### src/rtl/change_dispenser.sv
// Change dispenser: pays out owed change greedily from 5/2/1-unit coin stocks,
// presenting one coin at a time to the coin mechanism and waiting for its ack.
module change_dispenser (
  input  logic       clk,
  input  logic       rst_n,
  input  logic       done_in,
  input  logic [3:0] change_in,
  input  logic       coin_ack,
  input  logic       refill_en,
  input  logic [1:0] refill_sel,
  input  logic [3:0] refill_qty,
  input  logic       clr_fault,
  output logic       coin_valid,
  output logic [1:0] coin_type,
  output logic [3:0] remaining,
  output logic       busy,
  output logic       change_done,
  output logic       fault,
  output logic [3:0] stock1,
  output logic [3:0] stock2,
  output logic [3:0] stock5,
  output logic [2:0] state
);

  typedef enum logic [2:0] {
    ST_IDLE   = 3'd0,
    ST_SELECT = 3'd1,
    ST_ISSUE  = 3'd2,
    ST_DONE   = 3'd3,
    ST_FAULT  = 3'd4
  } state_t;

  localparam logic [1:0] COIN_NONE = 2'b00;
  localparam logic [1:0] COIN_1    = 2'b01;
  localparam logic [1:0] COIN_2    = 2'b10;
  localparam logic [1:0] COIN_5    = 2'b11;

  state_t     state_r, state_nxt_s;
  logic       done_q_r;
  logic [3:0] rem_r, rem_nxt_s;
  logic [3:0] stock1_r, stock1_nxt_s;
  logic [3:0] stock2_r, stock2_nxt_s;
  logic [3:0] stock5_r, stock5_nxt_s;
  logic [1:0] coin_type_r, coin_type_nxt_s;
  logic       coin_valid_r, busy_r, change_done_r, fault_r;
  logic       start_s;
  logic [1:0] sel_type_s;
  logic [3:0] rem_after_ack_s;

  // Saturating 4-bit add used by refill.
  function automatic logic [3:0] sat_add(input logic [3:0] a, input logic [3:0] b);
    logic [4:0] sum;
    sum = {1'b0, a} + {1'b0, b};
    return (sum > 5'd15) ? 4'd15 : sum[3:0];
  endfunction

  // Unit value of an encoded coin type.
  function automatic logic [3:0] coin_value(input logic [1:0] ct);
    logic [3:0] v;
    case (ct)
      COIN_1:  v = 4'd1;
      COIN_2:  v = 4'd2;
      COIN_5:  v = 4'd5;
      default: v = 4'd0;
    endcase
    return v;
  endfunction

  assign start_s         = done_in & ~done_q_r;
  assign rem_after_ack_s = rem_r - coin_value(coin_type_r);

  // Greedy selection: largest denomination that fits and is in stock.
  always_comb begin
    sel_type_s = COIN_NONE;
    if (rem_r >= 4'd5 && stock5_r != 4'd0) begin
      sel_type_s = COIN_5;
    end else if (rem_r >= 4'd2 && stock2_r != 4'd0) begin
      sel_type_s = COIN_2;
    end else if (rem_r >= 4'd1 && stock1_r != 4'd0) begin
      sel_type_s = COIN_1;
    end else begin
      sel_type_s = COIN_NONE;
    end
  end

  // Next-state, datapath and stock update logic.
  always_comb begin
    state_nxt_s     = state_r;
    rem_nxt_s       = rem_r;
    stock1_nxt_s    = stock1_r;
    stock2_nxt_s    = stock2_r;
    stock5_nxt_s    = stock5_r;
    coin_type_nxt_s = coin_type_r;

    case (state_r)
      ST_IDLE: begin
        if (start_s) begin
          if (change_in != 4'd0) begin
            rem_nxt_s   = change_in;
            state_nxt_s = ST_SELECT;
          end else begin
            state_nxt_s = ST_DONE;
          end
        end else begin
          state_nxt_s = ST_IDLE;
        end
      end
      ST_SELECT: begin
        if (sel_type_s != COIN_NONE) begin
          coin_type_nxt_s = sel_type_s;
          state_nxt_s     = ST_ISSUE;
        end else begin
          state_nxt_s = ST_FAULT;
        end
      end
      ST_ISSUE: begin
        if (coin_ack) begin
          rem_nxt_s       = rem_after_ack_s;
          coin_type_nxt_s = COIN_NONE;
          case (coin_type_r)
            COIN_1:  stock1_nxt_s = stock1_r - 4'd1;
            COIN_2:  stock2_nxt_s = stock2_r - 4'd1;
            COIN_5:  stock5_nxt_s = stock5_r - 4'd1;
            default: stock1_nxt_s = stock1_r;
          endcase
          state_nxt_s = (rem_after_ack_s == 4'd0) ? ST_DONE : ST_SELECT;
        end else begin
          state_nxt_s = ST_ISSUE;
        end
      end
      ST_DONE: begin
        state_nxt_s = ST_IDLE;
      end
      ST_FAULT: begin
        if (clr_fault) begin
          rem_nxt_s   = 4'd0;
          state_nxt_s = ST_IDLE;
        end else begin
          state_nxt_s = ST_FAULT;
        end
      end
      default: begin
        state_nxt_s     = ST_IDLE;
        rem_nxt_s       = 4'd0;
        coin_type_nxt_s = COIN_NONE;
      end
    endcase

    // Refill is only honoured while no payout is in progress.
    if (refill_en && (state_r == ST_IDLE || state_r == ST_FAULT)) begin
      case (refill_sel)
        COIN_1:  stock1_nxt_s = sat_add(stock1_r, refill_qty);
        COIN_2:  stock2_nxt_s = sat_add(stock2_r, refill_qty);
        COIN_5:  stock5_nxt_s = sat_add(stock5_r, refill_qty);
        default: stock1_nxt_s = stock1_r;
      endcase
    end else begin
      stock5_nxt_s = stock5_nxt_s;
    end
  end

  // State, datapath and registered output flags.
  always_ff @(posedge clk) begin
    if (!rst_n) begin
      state_r       <= ST_IDLE;
      done_q_r      <= 1'b0;
      rem_r         <= 4'd0;
      stock1_r      <= 4'd0;
      stock2_r      <= 4'd0;
      stock5_r      <= 4'd0;
      coin_type_r   <= COIN_NONE;
      coin_valid_r  <= 1'b0;
      busy_r        <= 1'b0;
      change_done_r <= 1'b0;
      fault_r       <= 1'b0;
    end else begin
      state_r       <= state_nxt_s;
      done_q_r      <= done_in;
      rem_r         <= rem_nxt_s;
      stock1_r      <= stock1_nxt_s;
      stock2_r      <= stock2_nxt_s;
      stock5_r      <= stock5_nxt_s;
      coin_type_r   <= coin_type_nxt_s;
      coin_valid_r  <= (state_nxt_s == ST_ISSUE);
      busy_r        <= (state_nxt_s == ST_SELECT) || (state_nxt_s == ST_ISSUE) ||
                       (state_nxt_s == ST_DONE);
      change_done_r <= (state_nxt_s == ST_DONE);
      fault_r       <= (state_nxt_s == ST_FAULT);
    end
  end

  assign state       = state_r;
  assign remaining   = rem_r;
  assign stock1      = stock1_r;
  assign stock2      = stock2_r;
  assign stock5      = stock5_r;
  assign coin_type   = coin_type_r;
  assign coin_valid  = coin_valid_r;
  assign busy        = busy_r;
  assign change_done = change_done_r;
  assign fault       = fault_r;

endmodule

### config.mk
export PLATFORM = ihp-sg13g2
export DESIGN_NAME = change_dispenser
export DESIGN_NICKNAME = d
export VERILOG_FILES = /design/src/rtl/change_dispenser.sv
export SDC_FILE = /design/constraint.sdc
export NUM_CORES = 1
export LEC_CHECK = 0
export BUFFER_PORTS_ARGS = -buffer_cell sg13g2_buf_2
export CAP_MARGIN = 20
export CORE_UTILIZATION = 45
export CTS_CLUSTER_DIAMETER = 120
export DETAILED_ROUTE_END_ITERATION = 10
export GPL_TIMING_DRIVEN = 0
export PLACE_DENSITY = 0.63
export SLEW_MARGIN = 20
export SYNTH_ARGS = -nofsm -noshare
export SYNTH_HDL_FRONTEND = slang
export SYNTH_SLANG_ARGS = --single-unit
### constraint.sdc
create_clock -name clk -period 1.3 [get_ports clk]
set_input_delay 0.13 -clock clk [delete_from_list [all_inputs] [get_ports clk]]
set_output_delay 0.13 -clock clk [all_outputs]
set_load 0.02 [all_outputs]
# Word level (Yosys, flattened, before mapping)
# Cells that the tools add are included.
[word_totals]
register_bits = 26
input_bits = 16
out_inout_bits = 25
wordCells = 104
[classes]
addsub = 7
order_cmp = 6
n_eq_ne = 20
muxes = 37
n_bitwise = 4
n_reduce_logical = 19
[ops]
columns = ["operator", "count"]
rows = [
  ["$mux W4", 21],
  ["$pmux W4 S4", 1],
  ["$reduce_bool A4 Y1", 4],
  ["$add A4 B4 Y5", 3],
  ["$gt A5 B4 Y1 const B", 3],
  ["$mux W2", 7],
  ["$eq A3 B2 Y1 const B", 4],
  ["$pmux W3 S4", 1],
  ["$sub A4 B1 Y4 const B", 3],
  ["$ne A2 B2 Y1 const B", 5],
  ["$mux W3", 3],
  ["$pmux W3 S3", 1],
  ["$eq A2 B2 Y1 const B", 4],
  ["$pmux W4 S2", 1],
  ["$eq A3 B1 Y1 const B", 2],
  ["$eq A3 B3 Y1 const B", 2],
  ["$pmux W2 S3", 1],
  ["$reduce_and A5 Y1", 1],
  ["$eq A2 B1 Y1 const B", 2],
  ["$ge A4 B1 Y1 const B", 1],
  ["$ge A4 B2 Y1 const B", 1],
  ["$ge A4 B3 Y1 const B", 1],
  ["$logic_and A1 B1 Y1", 4],
  ["$logic_not A4 Y1", 1],
  ["11 further kinds", 16],
]

# Depth between registers and ports, before layout
# Gate-level depths: netlist of the first run.
[depth]
depth_word = 11
ltp_mapped = 8
ltp_nobuf = 6

# Worst setup path after synthesis of the first run
# OpenSTA, ideal clock, no wires.
[synth_timing]
path_type = "reg-to-reg"
start = "register coin_type_r[1] (netlist: coin_type[1])"
end = "register stock2_r[3] (netlist: stock2[3])"
setup_time_ns = 0.134
arrival_ns = 1.062
required_time_ns = 1.166
setup_slack_ns = 0.104
path_stages_with_launch = 7
path_buffers = 0
synth_period_minus_slack_ns = 1.196
path_cell_list = "dfrbpq_1 -> nor2b_2 -> nand4_1 -> nor3_2 -> nand2_1 -> o21ai_1 -> a221oi_1"
[synth_via]
elab_chain_cells = 6
[synth_rtl]
columns = ["element", "line", "text"]
rows = [
  ["from (decl)", "44", "logic [1:0] coin_type_r, coin_type_nxt_s;"],
  ["from (signal assigned)", "183", "coin_type_r <= coin_type_nxt_s;"],
  ["$eq A2 B2 Y1 (*)", "120", "case (coin_type_r)"],
  ["$mux W4 (*)", "120", ""],
  ["$mux W4 (*)", "117", "if (coin_ack) begin"],
  ["$mux W4 (*)", "95", "case (state_r)"],
  ["$mux W4", "151", "case (refill_sel)"],
  ["$mux W4 (*)", "150", "if (refill_en && (state_r == ST_IDLE || state_r == ST_FAULT)) begin"],
  ["to (signal assigned)", "181", "stock2_r <= stock2_nxt_s;"],
  ["to (decl)", "42", "logic [3:0] stock2_r, stock2_nxt_s;"],
]
# Mark *: on every way between the ends. The rest lies on a longest branch, timed or not.
# A chain may end at the register's enable or synchronous reset.

# Final worst setup path of the first run
[layout_timing]
start = "register stock2_r[0] (netlist: stock2[0])"
end = "register coin_valid_r (netlist: coin_valid)"
[layout_via]
elab_chain_cells = 8
[layout_rtl]
columns = ["element", "line", "text"]
rows = [
  ["$reduce_bool A4 Y1", "77", "end else if (rem_r >= 4'd2 && stock2_r != 4'd0) begin"],
  ["$logic_and A1 B1 Y1", "77", ""],
  ["$mux W2", "77", ""],
  ["$mux W2", "75", "if (rem_r >= 4'd5 && stock5_r != 4'd0) begin"],
  ["$reduce_bool A2 Y1", "109", "if (sel_type_s != COIN_NONE) begin"],
  ["$mux W3", "109", ""],
  ["$pmux W3 S4", "95", ""],
  ["$eq A3 B2 Y1", "184", "coin_valid_r <= (state_nxt_s == ST_ISSUE);"],
  ["to (signal assigned)", "184", ""],
  ["to (decl)", "45", "logic coin_valid_r, busy_r, change_done_r, fault_r;"],
]
# Every way passes these cells.

==> summary.md, run 1 <==
The tools report the final-report max-slew violation count as 0. At the placement stage, the worst setup path has a slack of -0.143 ns. In this run the register-to-register setup slack is -0.02 ns. The tightest slew margin relative to the limit is 0.847. The pin count of the biggest net entering global routing is 9. Dividing the detail-routed via count by the number of cells gives 5.72.

The depth of the most critical reg-to-reg path is 9. The commonest cells after synthesis are nor2_1 (28), dfrbpq_1 (25), a21oi_1 (24). The checks that failed: negative setup slack. The fraction of post-synthesis cell area in the top cell type by area is 0.335, and the final number of hold-violating endpoints is 0.

The worst-case IR drop observed on VDD is 4.70 mV. The critical path is of the flip-flop to flip-flop type. The clock arrives with 0.00518 ns of skew. The run gives 0.591 as the final core area utilization. Setup repair after global routing could not meet its margin everywhere. The most repeated cell in the gate-level netlist after synthesis is nor2_1.

The die height was 125 um. Once layout is done, the placed cells without fillers occupy 4610 sq um. The die covers 15700 sq um. The wire-length estimate of the detail-placed layout is 6.36 mm. Max-fanout violation count: 0.

The run finished, with violations left. The tools report the hold path startpoint as done_in. The total core area is 7800 sq um, and the clock-pin slew on the worst setup and hold paths is 0.05 ns. Once detail routing completed, the nets flagged for antenna violations numbered 0.

The tightest hold path in the finished design has a slack of 0.0877 ns. Number of I/O pins: 41. For the weighted congestion reported at the end of routability-driven placement, the log shows 0.466.

Traced cell by cell, the critical path runs through buf_4 -> buf_8 -> nor4_2 -> or2_1 -> a21o_1 -> nand2_2 -> a221oi_1 -> buf_2 -> nor3_1. The detailed router placed 2157 vias in this run. The initial antenna violation count came out at 0.

The number of tapcells is 0. The flip-flop cell with the highest count after synthesis is dfrbpq_1. The cell sitting at the root of the clock tree is a buf_4.

The logs give 2180 for the via count of the first global-routing pass and 3 for the count of final setup violators. The tools report the worst setup margin as -0.0215 ns. Along the worst hold path, the cell count comes to 2. Dividing the detail-routed wire length by the instance count gives 22.3 um. The worst setup path is launched from a flip-flop.

The cell family contributing the most delay on the critical path is simple AND/OR/NAND/NOR gates. The worst register-to-register path ends at coin_valid. The first detailed-routing pass ran for 4 iterations. Final cycle utilization of the critical path: 1.02.

The largest total area in the synthesized netlist belongs to dfrbpq_1. Across the run, the number of max-cap violations was 0. Post-synthesis cell type count: 31. The number of storage elements in the synthesis netlist was 25. The path with the worst hold slack has its endpoint at done_q_r. The fraction of layout cells with a size suffix above 1 came out at 0.202. The first global-routing pass estimated 12.9 mm of wire. Summing all placed instances gives a cell area of 4260 sq um.

The sequential fraction of the synthesis area was 0.335. Maximum single-stage delay on the critical path: 0.19 ns. During placement, the flow inserted port buffers numbering 38. STA classifies the critical path endpoint as a flip-flop. STA puts the critical path data arrival time at 1.40 ns. The min-delay analysis places its worst path in the category input pin to flip-flop. The critical path contains buffers and inverters numbering 3 combined.

For the clock insertion delay at the later pin of the skew report, the log shows 0.20 ns. The run gives 0.469 as the initial core utilization. The slowest stage of the critical path belongs to the cell dfrbpq_2. The final antenna diode count is 0. The longest clock path from root to sink contains 2 buffers. Based on the critical path, the design can be clocked at up to 0.757 GHz.

The routed wire length is 8.41 mm, and the depth of the CTS H-tree is 2. Counting every sink on the clock net gives 25. Compared with the post-synthesis result, the final layout area differs by 26.0%. Summing every instance area after synthesis gives 3660 sq um. For the reported leakage power, the log shows 218 nW. TritonCTS created 5 clock buffers.

The overflow left after global routing was 0. The sum of internal, switching and leakage power is 1.95 mW. The clock period minus worst slack came out at 1.32 ns.

The power density relative to cell area is 423 nW/um^2. For this run, design rule violations remaining after detail routing come to 0. After the last flow step, the layout net total stands at 392.

In this run the mean area of a mapped cell was 13.2 sq um. The tools report the startpoint of the lowest-slack register-to-register path as stock2[0]. For the worst setup path, the data required time is 1.38 ns. For the pin with the worst max-slew slack, the measured transition is 0.384 ns. Synthesis handed over a netlist of 278 instances. Global routing usage summed across all routing layers: 0.0732. Row generation in the floorplan step produced 23 rows. In this run, the number of DRC markers left after iteration 0 of detailed routing was 125. In this run the horizontal extent of the chip is 125 um. After synthesis, the cell types taking the most area are dfrbpq_1 (33%), a21oi_1 (5.9%), nor2_1 (5.6%).

The count of synthesis-stage warnings from yosys is 1. The largest fanout of any net on the critical path was 8. TritonCTS built the clock tree.
## layer usage
| layer | GRT usage | routed length, um | part of all wire | vias up |
|---|---|---|---|---|
| Metal1 | - | - | - | 1161 |
| Metal2 | 0.173 | 4270 | 0.51 | 948 |
| Metal3 | 0.125 | 3830 | 0.46 | 48 |
| Metal4 | 0 | 306 | 0.036 | 0 |
| Metal5 | 0 | 0 | 0 | - |
## repair_timing
item / 4_1_cts / 5_1_grt
setup buffers: 8 / 11
hold buffers: 0 / 0
setup endpoints to repair: 15 / 17
pin swaps: 5 / 10
hold endpoints to repair: 0 / 0
resized for setup: 6 / 18
## state kept, by name (all words and copies together) (netlist names)
name         cells
state            3
coin_valid       1
change_done      1
busy             1
stock5           4
done_q_r         1
stock2           4
coin_type        2
stock1           4
remaining        4
## power by group
| group | total [mW] | internal, mW | switching [mW] |
|---|---|---|---|
| Clock | 0.336 | 0.150 | 0.186 |
| Combinational | 0.469 | 0.205 | 0.264 |
| Sequential | 1.15 | 1.10 | 0.0417 |
## worst max path at each step
stage	start	endpoint	slack (ns)	depth (start not counted)
after floorplan	coin_type[1]	stock2[3]	0.10	6
after global placement	state[0]	remaining[3]	-0.1	7
after detailed placement	stock2[0]	coin_valid	-0.14	8
after CTS	stock2[3]	coin_valid	0.02	8
after global routing	state[1]	coin_valid	-0.06	8
final	stock2[0]	coin_valid	-0.02	9
## layout by cell type, fill, tap and decap left out, types with 10 or more instances in the layout
cell / netlist / final
a221oi_1: 10 / 10
inv_1: 18 / 21
tiehi: 1 / 25
buf_4: 1 / 10
nand3_1: 12 / 12
buf_1: 11 / 30
nor2_1: 28 / 28
xnor2_1: 13 / 13
dfrbpq_1: 25 / 20
buf_2: 1 / 44
nand2_1: 19 / 17
a21oi_1: 24 / 21
o21ai_1: 19 / 19
## logic make-up (layout without fill, tap and decap cells)
| logic type | after synthesis | in the layout | share of synthesized area |
|---|---|---|---|
| AOI/OAI and AO/OA | 68 | 68 | 0.194 |
| buffers and inverters | 32 | 107 | 0.0615 |
| DFF | 25 | 25 | 0.335 |
| xor gates and xnor gates | 17 | 17 | 0.0674 |
| and+or+nand+nor | 132 | 132 | 0.326 |
| other | 1 | 25 | 0.00198 |
| muxes | 3 | 3 | 0.0149 |
## stage by stage
stage / std cells / setup TNS (ns)
global route: 377 / -0.139
floorplan: 302 / 0
finish: 377 / -0.0299
CTS: 367 / 0
global placement: 340 / -0.470
detailed placement: 351 / -0.947
## worst register-to-register path: stages, from the launching register on
cell      delay, ns
dfrbpq_2       0.19
buf_4          0.08
buf_8          0.08
nor4_2         0.15
or2_1          0.11
a21o_1         0.15
nand2_2        0.08
a221oi_1       0.19
buf_2          0.14
nor3_1         0.04
## final cells by class
| type | count | area [sq um] |
|---|---|---|
| plain buffers | 13 | 122 |
| clock buffers | 5 | 72.6 |
| clock inverters | 3 | 16.3 |
| fillers | 459 | 3190 |
| inverters | 18 | 98.0 |
| multi-input cells | 220 | 2270 |
| flip-flops and latches | 25 | 1230 |
| tie cells | 25 | 181 |
| repair buffers | 68 | 615 |
Power figures use the tool's default switching activity.
==> inputs of run 2 (changes only) <==
--- a/config.mk
+++ b/config.mk
@@ -5,13 +5,16 @@
 export SDC_FILE = /design/constraint.sdc
 export NUM_CORES = 1
 export LEC_CHECK = 0
+export ABC_AREA = 1
 export BUFFER_PORTS_ARGS = -buffer_cell sg13g2_buf_2
 export CAP_MARGIN = 20
+export CORE_MARGIN = 22
 export CORE_UTILIZATION = 45
 export CTS_CLUSTER_DIAMETER = 120
 export DETAILED_ROUTE_END_ITERATION = 10
 export GPL_TIMING_DRIVEN = 0
-export PLACE_DENSITY = 0.63
+export PLACE_DENSITY = 0.64
+export SETUP_SLACK_MARGIN = 0.15
 export SLEW_MARGIN = 20
 export SYNTH_ARGS = -nofsm -noshare
 export SYNTH_HDL_FRONTEND = slang
==> run 2 against run 1 <==
Against the previous run: the run now ends clean; setup slack better by 0.18 ns; die area is 7.0% higher; first-iteration DRC count is 37% lower; critical path depth is 1 higher; clock power hardly changed; non-clock buffer count is 5 lower; global-route usage is 1.3 points lower; register-to-register slack better by 0.18 ns; largest power group unchanged.
==> summary.md, run 2 <==
In this run the clock root is driven by a buf_4. The mapped netlist covers 3290 sq um. The routed wire length was 7.49 mm.

The final-report max-slew violation count was 0; the clock insertion delay at the later pin of the skew report was 0.20 ns. After detailed placement, the total cell area comes to 3840 sq um. Yosys attributes the largest share of cell area to dfrbpq_1 (37%), nand2_1 (14%), a21oi_1 (8.0%). The via density per instance was 5.14; the wire length of the first global-routing pass was 11.1 mm. The run gives 184 nW as the reported leakage power.

STA classifies the critical path endpoint as a flip-flop. After clock tree synthesis, the clock-pin slew on the worst setup and hold paths is 0.05 ns. The tools report the pin count of the biggest net entering global routing as 9. Fill cells in the final layout number 446. Across the VDD grid, the largest voltage drop is 3.89 mV.

The count of buffers inserted at the top-level ports is 40, and the weighted congestion reported at the end of routability-driven placement is 0.503. Once detail routing completed, the nets flagged for antenna violations numbered 0. The slowest cell on the critical path was dfrbpq_2. The logs give 0 for the number of tapcells and 0 ns for the final sum of negative setup slack.

In this design, the stage delay of the slowest critical-path cell is 0.23 ns. The run gives 0 as the max-fanout violation count. The most repeated cell in the gate-level netlist after synthesis was nand2_1. The logs give 0.0606 for the global routing usage summed across all routing layers and 0.0771 ns for the worst hold margin. STA classifies the critical path startpoint as a flip-flop. The overflow left after global routing is 0. The final core area utilization came out at 0.606. In this run the critical register-to-register path is launched from coin_type[1].

The first detailed-routing pass ran for 4 iterations. Wire length on Metal4: 228 um. Hold path startpoint: done_in. The tools report the via count of the first global-routing pass as 1844.

In this run, placement finished with an instance count of 336. The tightest slew margin relative to the limit was 0.909; the power density relative to cell area was 480 nW/um^2. After detailed routing, no signal wire sits above Metal4. The fraction of layout cells with a size suffix above 1 came out at 0.247. The most common cell after layout, fill and taps aside is nand2_1.

The area growth from synthesis to layout is 30.2%. The initialized floorplan defines 22 standard-cell rows. In this run the vertical extent of the chip is 129 um. The final layout contains 391 nets. The count of synthesis-stage warnings from yosys was 1.

For the sequential fraction of the synthesis area, the log shows 0.373. For the number of non-filler instances in the completed layout, the log shows 376. In this run the worst path has a maximum fanout of 6.

The timing startpoint of the critical path is coin_type[1]. By count the netlist is led by nand2_1 (62), inv_1 (41), a21oi_1 (29). In this run, the number of DRC markers left after iteration 0 of detailed routing was 79. The run gives 1931 as the number of vias after detailed routing. Synthesis instantiated 23 different standard cells from the library.

Buffers inserted to repair hold after CTS numbered 0. The initial core utilization was 0.465; the worst setup margin was 0.155 ns. The type of the worst setup path was flip-flop to flip-flop. dfrbpq_1 takes more of the synthesized area than any other cell.

Final number of hold-violating endpoints: 0. The finished cells cover 4280 sq um. The transition at the pin with the smallest max-transition slack is 0.229 ns.

Traced cell by cell, the critical path runs through buf_1 -> nand3_1 -> a21oi_2 -> buf_1 -> xor2_1 -> nor2_1 -> nand2_1 -> nand2_2 -> nand2_2 -> nor2b_1. OpenSTA, run right after detailed placement, puts the worst setup slack at -0.0109 ns. The fraction of post-synthesis cell area in the top cell type by area is 0.373. The die covers 16800 sq um.

The clock tree synthesis step divided the H-tree into 2 levels. The average instance area after synthesis works out to 12.2 sq um. The flow ran to the end, and the final reports show no timing, DRC or antenna violations. In the routed design, unresolved DRC markers number 0. The Metal2 routed wirelength after detailed routing is 4.12 mm.

Data on the critical path is required at its endpoint by 1.37 ns. Counting along the longest clock path gives a buffer depth of 2. The completed layout was analyzed and its total power is 2.05 mW. The setup check on the worst reg-to-reg path leaves a slack of 0.16 ns. TritonCTS built the clock tree. Setup repair after global routing could not meet its margin everywhere.

The repair_antennas step left the layout with diodes totalling 0. The total area inside the core boundary comes to 7070 sq um. The maximum clock skew at final layout is 0.00954 ns. STA puts the critical path data arrival time at 1.22 ns. Based on the critical path, the design can be clocked at up to 0.873 GHz.

The die boundary width works out to 129 um. The clock period minus worst slack works out to 1.14 ns. Class of the most critical hold timing path: input pin to flip-flop. The sum of net half-perimeters after detailed placement is 5.62 mm, and the count of final setup violators is 0. CTS buffer count: 5. The top cell types in the final layout, fill and taps aside, are nand2_1 (51), buf_2 (44), inv_1 (37). The total number of clock tree sinks was 25. The number of storage elements in the synthesis netlist was 25. The number of I/O pins is 41. Number of max-cap violations: 0. The logs give 270 for the synthesized instance count and 0 for the initial antenna violation count.

In the detailed route, the total length drawn on Metal3 is 3.14 mm. The flip-flop cell with the highest count after synthesis is dfrbpq_1. Final routed wire length divided by cell count: 19.9 um. The final cycle utilization of the critical path was 0.881.
## run 2: changes by cell type after synthesis, moves of 5 or more
cell	previous run	this run
inv_1	18	41
or2_1	9	0
a21oi_1	24	29
buf_1	11	2
xnor2_1	13	7
a221oi_1	10	0
nor2_1	28	21
nand2_1	19	62
and2_1	9	0
nand3_1	12	22
nor4_1	7	0
a22oi_1	9	1
nor3_1	11	5
## run 2: area by class of cell
cell class                      instances  area [sq um]  share of cell area
Timing Repair Buffer                   74           617               0.144
Clock buffer                            5          72.6              0.0169
Sequential cell                        25          1240               0.290
Inverter                               42           254              0.0593
Multi-Input combinational cell        200          1890               0.440
Tie cell                               25           181              0.0424
Buffer                                  2          14.5             0.00339
Clock inverter                          3          16.3             0.00381
## run 2: worst max-delay path: cells and delay by family, from the launching register on
family | cells | cell delay (ns)
simple gates | 6 | 0.43
flops | 1 | 0.23
buf+inv | 2 | 0.17
compound gates | 1 | 0.12
xor+xnor | 1 | 0.08
## run 2: timing repair
item | CTS | global route
endpoints found under the setup margin | 18 | 22
setup buffers | 12 | 20
pin swaps | 8 | 24
gates resized for setup | 8 | 31
## run 2: worst paths after layout
kind	endpoint	cells past startpoint
max reg2reg	change_done	10
max	change_done	10
min reg2reg	remaining[0]	2
min	done_q_r	3
## run 2: per-layer routing
metal / vias up / GRT usage
Metal1: 1081 / -
Metal2: 819 / 0.157
Metal3: 31 / 0.0934
Metal4: 0 / 0
Metal5: - / 0
## run 2: report_power, final
part | switching [mW] | internal (mW)
registers | 0.0544 | 1.14
logic | 0.317 | 0.209
clock network | 0.184 | 0.150
total | 0.555 | 1.50
## run 2: kinds of logic after synthesis
family,after synthesis,share of synthesized area
other cells,1,0.00221
simple gates,134,0.342
compound gates,52,0.146
flops,25,0.373
buf+inv,44,0.0756
xor+xnor,14,0.0618
==> inputs of run 3 (changes only) <==
--- a/config.mk
+++ b/config.mk
@@ -6,14 +6,14 @@
 export NUM_CORES = 1
 export LEC_CHECK = 0
 export ABC_AREA = 1
-export BUFFER_PORTS_ARGS = -buffer_cell sg13g2_buf_2
 export CAP_MARGIN = 20
 export CORE_MARGIN = 22
 export CORE_UTILIZATION = 45
 export CTS_CLUSTER_DIAMETER = 120
 export DETAILED_ROUTE_END_ITERATION = 10
+export DONT_BUFFER_PORTS = 1
 export GPL_TIMING_DRIVEN = 0
-export PLACE_DENSITY = 0.64
+export PLACE_DENSITY = 0.57
 export SETUP_SLACK_MARGIN = 0.15
 export SLEW_MARGIN = 20
 export SYNTH_ARGS = -nofsm -noshare
==> run 3 against run 2 <==
Against the previous run: register-to-register slack about the same; fmax decreased by 0.35%; clock skew increased by 0.0011 ns; hold slack got worse by 0.054 ns; utilization decreased by 3.8 points; final cell count decreased by 10%; critical path type unchanged; largest power group unchanged.
==> summary.md, run 3 (synthesized netlist as in run 2, its figures left out) <==
The final routed wire length divided by cell count was 21.5 um; the transition at the pin with the smallest max-transition slack was 0.300 ns. Slowest cell on the critical path: dfrbpq_2. The initial core utilization came out at 0.465.

For the final antenna diode count, the log shows 0. The maximum clock skew at final layout was 0.0107 ns; the die height was 129 um. For the final-report max-slew violation count, the log shows 0. The first TritonRoute pass finished after 4 iterations.

The number of clock buffers added by TritonCTS is 5. The critical path in this run is classified as flip-flop to flip-flop. For the depth of the CTS H-tree, the log shows 2. Across the placement rows, the number of tap cells is 0.

The tools report the upper clock frequency limit as 0.870 GHz. The first global-routing pass estimated 11.0 mm of wire. The worst hold margin is 0.0234 ns, and the power density relative to cell area is 502 nW/um^2. The fraction of layout cells with a size suffix above 1 came out at 0.223. Clock-pin slew was measured on the worst setup and hold paths at 0.06 ns.

The run gives 0.880 as the tightest slew margin relative to the limit. The tool flagged a number of max-cap violations equal to 0. The critical path goes through nor2_2 -> nand3_1 -> nor2_1 -> inv_2 -> a21o_1 -> o21ai_1 -> a21oi_1. Summing over every cut layer, the via total after detailed routing is 1802. The clock period minus worst slack works out to 1.15 ns.

The total core area was 7070 sq um; the final cycle utilization of the critical path was 0.884. After filler insertion, the fill cell instance count of the layout stands at 443. IR analysis of the VDD net gives a maximum drop of 6.79 mV. In the final layout, the multi-input gates occupy 1930 sq um. For the floorplan row count, the log shows 22. In this run the worst hold path is classified as input pin to flip-flop.

Summed over all nets, the half-perimeter wirelength after detailed placement is 5.44 mm. For this run, design rule violations remaining after detail routing come to 0. Input and output buffers added on the ports amount to 0.

The clock drives 25 sinks. The tools report the global routing usage summed across all routing layers as 0.0603. After the first detailed-routing iteration, the DRC count stood at 75. TritonCTS built the clock tree. From synthesis to final layout, the design area changed by 22.1%. The final number of hold-violating endpoints came out at 0. The tools report the startpoint kind of the worst setup timing path as a flip-flop.

The clock reaches the later pin of the worst-skew pair after 0.20 ns. The flow ran to the end, and the final reports show no timing, DRC or antenna violations. The detail route stage leaves a number of antenna-violating nets equal to 0.

Data arrives at the worst endpoint at 1.22 ns. In this run the clock root is driven by a buf_4. STA classifies the critical path endpoint as a flip-flop. The tools report the count of final setup violators as 0.

The via count of the first global-routing pass was 1767. The routed wire length is 7.23 mm, and the via density per instance is 5.35. The library cell used most frequently in the layout, excluding fill and tap cells, is nand2_1.

The tools report the number of I/O pins as 41. Leaving out fill and tap cells, the most frequent cells in the layout are nand2_1 (47), inv_1 (36), buf_1 (28). The tools report the max-fanout violation count as 0. The die covers 16800 sq um.

At the end of routability-driven placement, the weighted congestion stood at 0.504. The logs give 2.02 mW for the sum of internal, switching and leakage power and 352 for the net total in the final layout. Setup repair after global routing could not meet its margin everywhere. The final core area utilization is 0.568, and the area occupied by registers is 1260 sq um. The floorplan step set the die width to 129 um. The maximum single-stage delay on the critical path was 0.24 ns; the endpoint required time on the critical path was 1.37 ns. Reported leakage power: 202 nW. Of all nets on the critical path, the largest fanout is 5.

In the final timing run, aggregate negative setup slack is 0 ns. The logs give 0 for the initial antenna violation count and 2 for the number of buffers on the longest clock path. Overflow left after global routing: 0. The pin count of the biggest net entering global routing came out at 9.
## run 3: changes by cell type in the layout (fill, tap and decap cells not counted), sizes merged
cell         previous run  this run
dlygate4sd3             0         1
buf                    81        41
## run 3: timing repair
item | 4_1_cts | 5_1_grt
endpoints found under the hold margin | 1 | 0
hold buffers | 1 | 0
endpoints found under the setup margin | 22 | 24
setup buffers | 21 | 11
cloned | 0 | 0
gates resized for setup | 22 | 39
pin swaps | 14 | 28
## run 3: final timing paths
path	from	endpoint	slack (ns)	cells after the start
worst max-delay path	state[1]	stock5[1]	0.15	7
worst min-delay path	rst_n	stock5[0]	0.02	2
worst max register to register	state[1]	stock5[1]	0.15	7
worst min register to register	remaining[0]	remaining[0]	0.39	2
## run 3: report_power, final
part	switching [mW]	total [mW]	internal, mW
Sequential	0.109	1.25	1.15
Clock	0.188	0.337	0.150
Combinational	0.247	0.425	0.177
## run 3: cell type report
cell class / count / share of cell area
flip-flops and latches: 25 / 0.313
multi-input cells: 200 / 0.480
plain buffers: 2 / 0.00362
tie cells: 25 / 0.0452
repair buffers: 35 / 0.0705
inverters: 42 / 0.0656
clock buffers: 5 / 0.0181
clock inverters: 3 / 0.00407
## run 3: worst max-delay path, delay by kind of cell (launching register included)
family	cells	cell delay, ns
AOI/OAI and AO/OA	3	0.37
DFF	1	0.24
and+or+nand+nor	3	0.37
buffers and inverters	1	0.05
## run 3: per-layer routing
layer	wire length [um]	track usage
Metal2	3920	0.154
Metal3	3110	0.0949
Metal4	206	0
Metal5	0	0
## run 3: per-stage QoR
step / setup slack, ns / instance area, sq um / cells
2_1_floorplan: 0.159 / 3460 / 294
3_3_place_gp: -0.0683 / 3460 / 294
3_5_place_dp: -0.0656 / 3480 / 296
4_1_cts: 0.126 / 3810 / 326
5_1_grt: 0.0462 / 4010 / 337
6_report: 0.151 / 4010 / 337
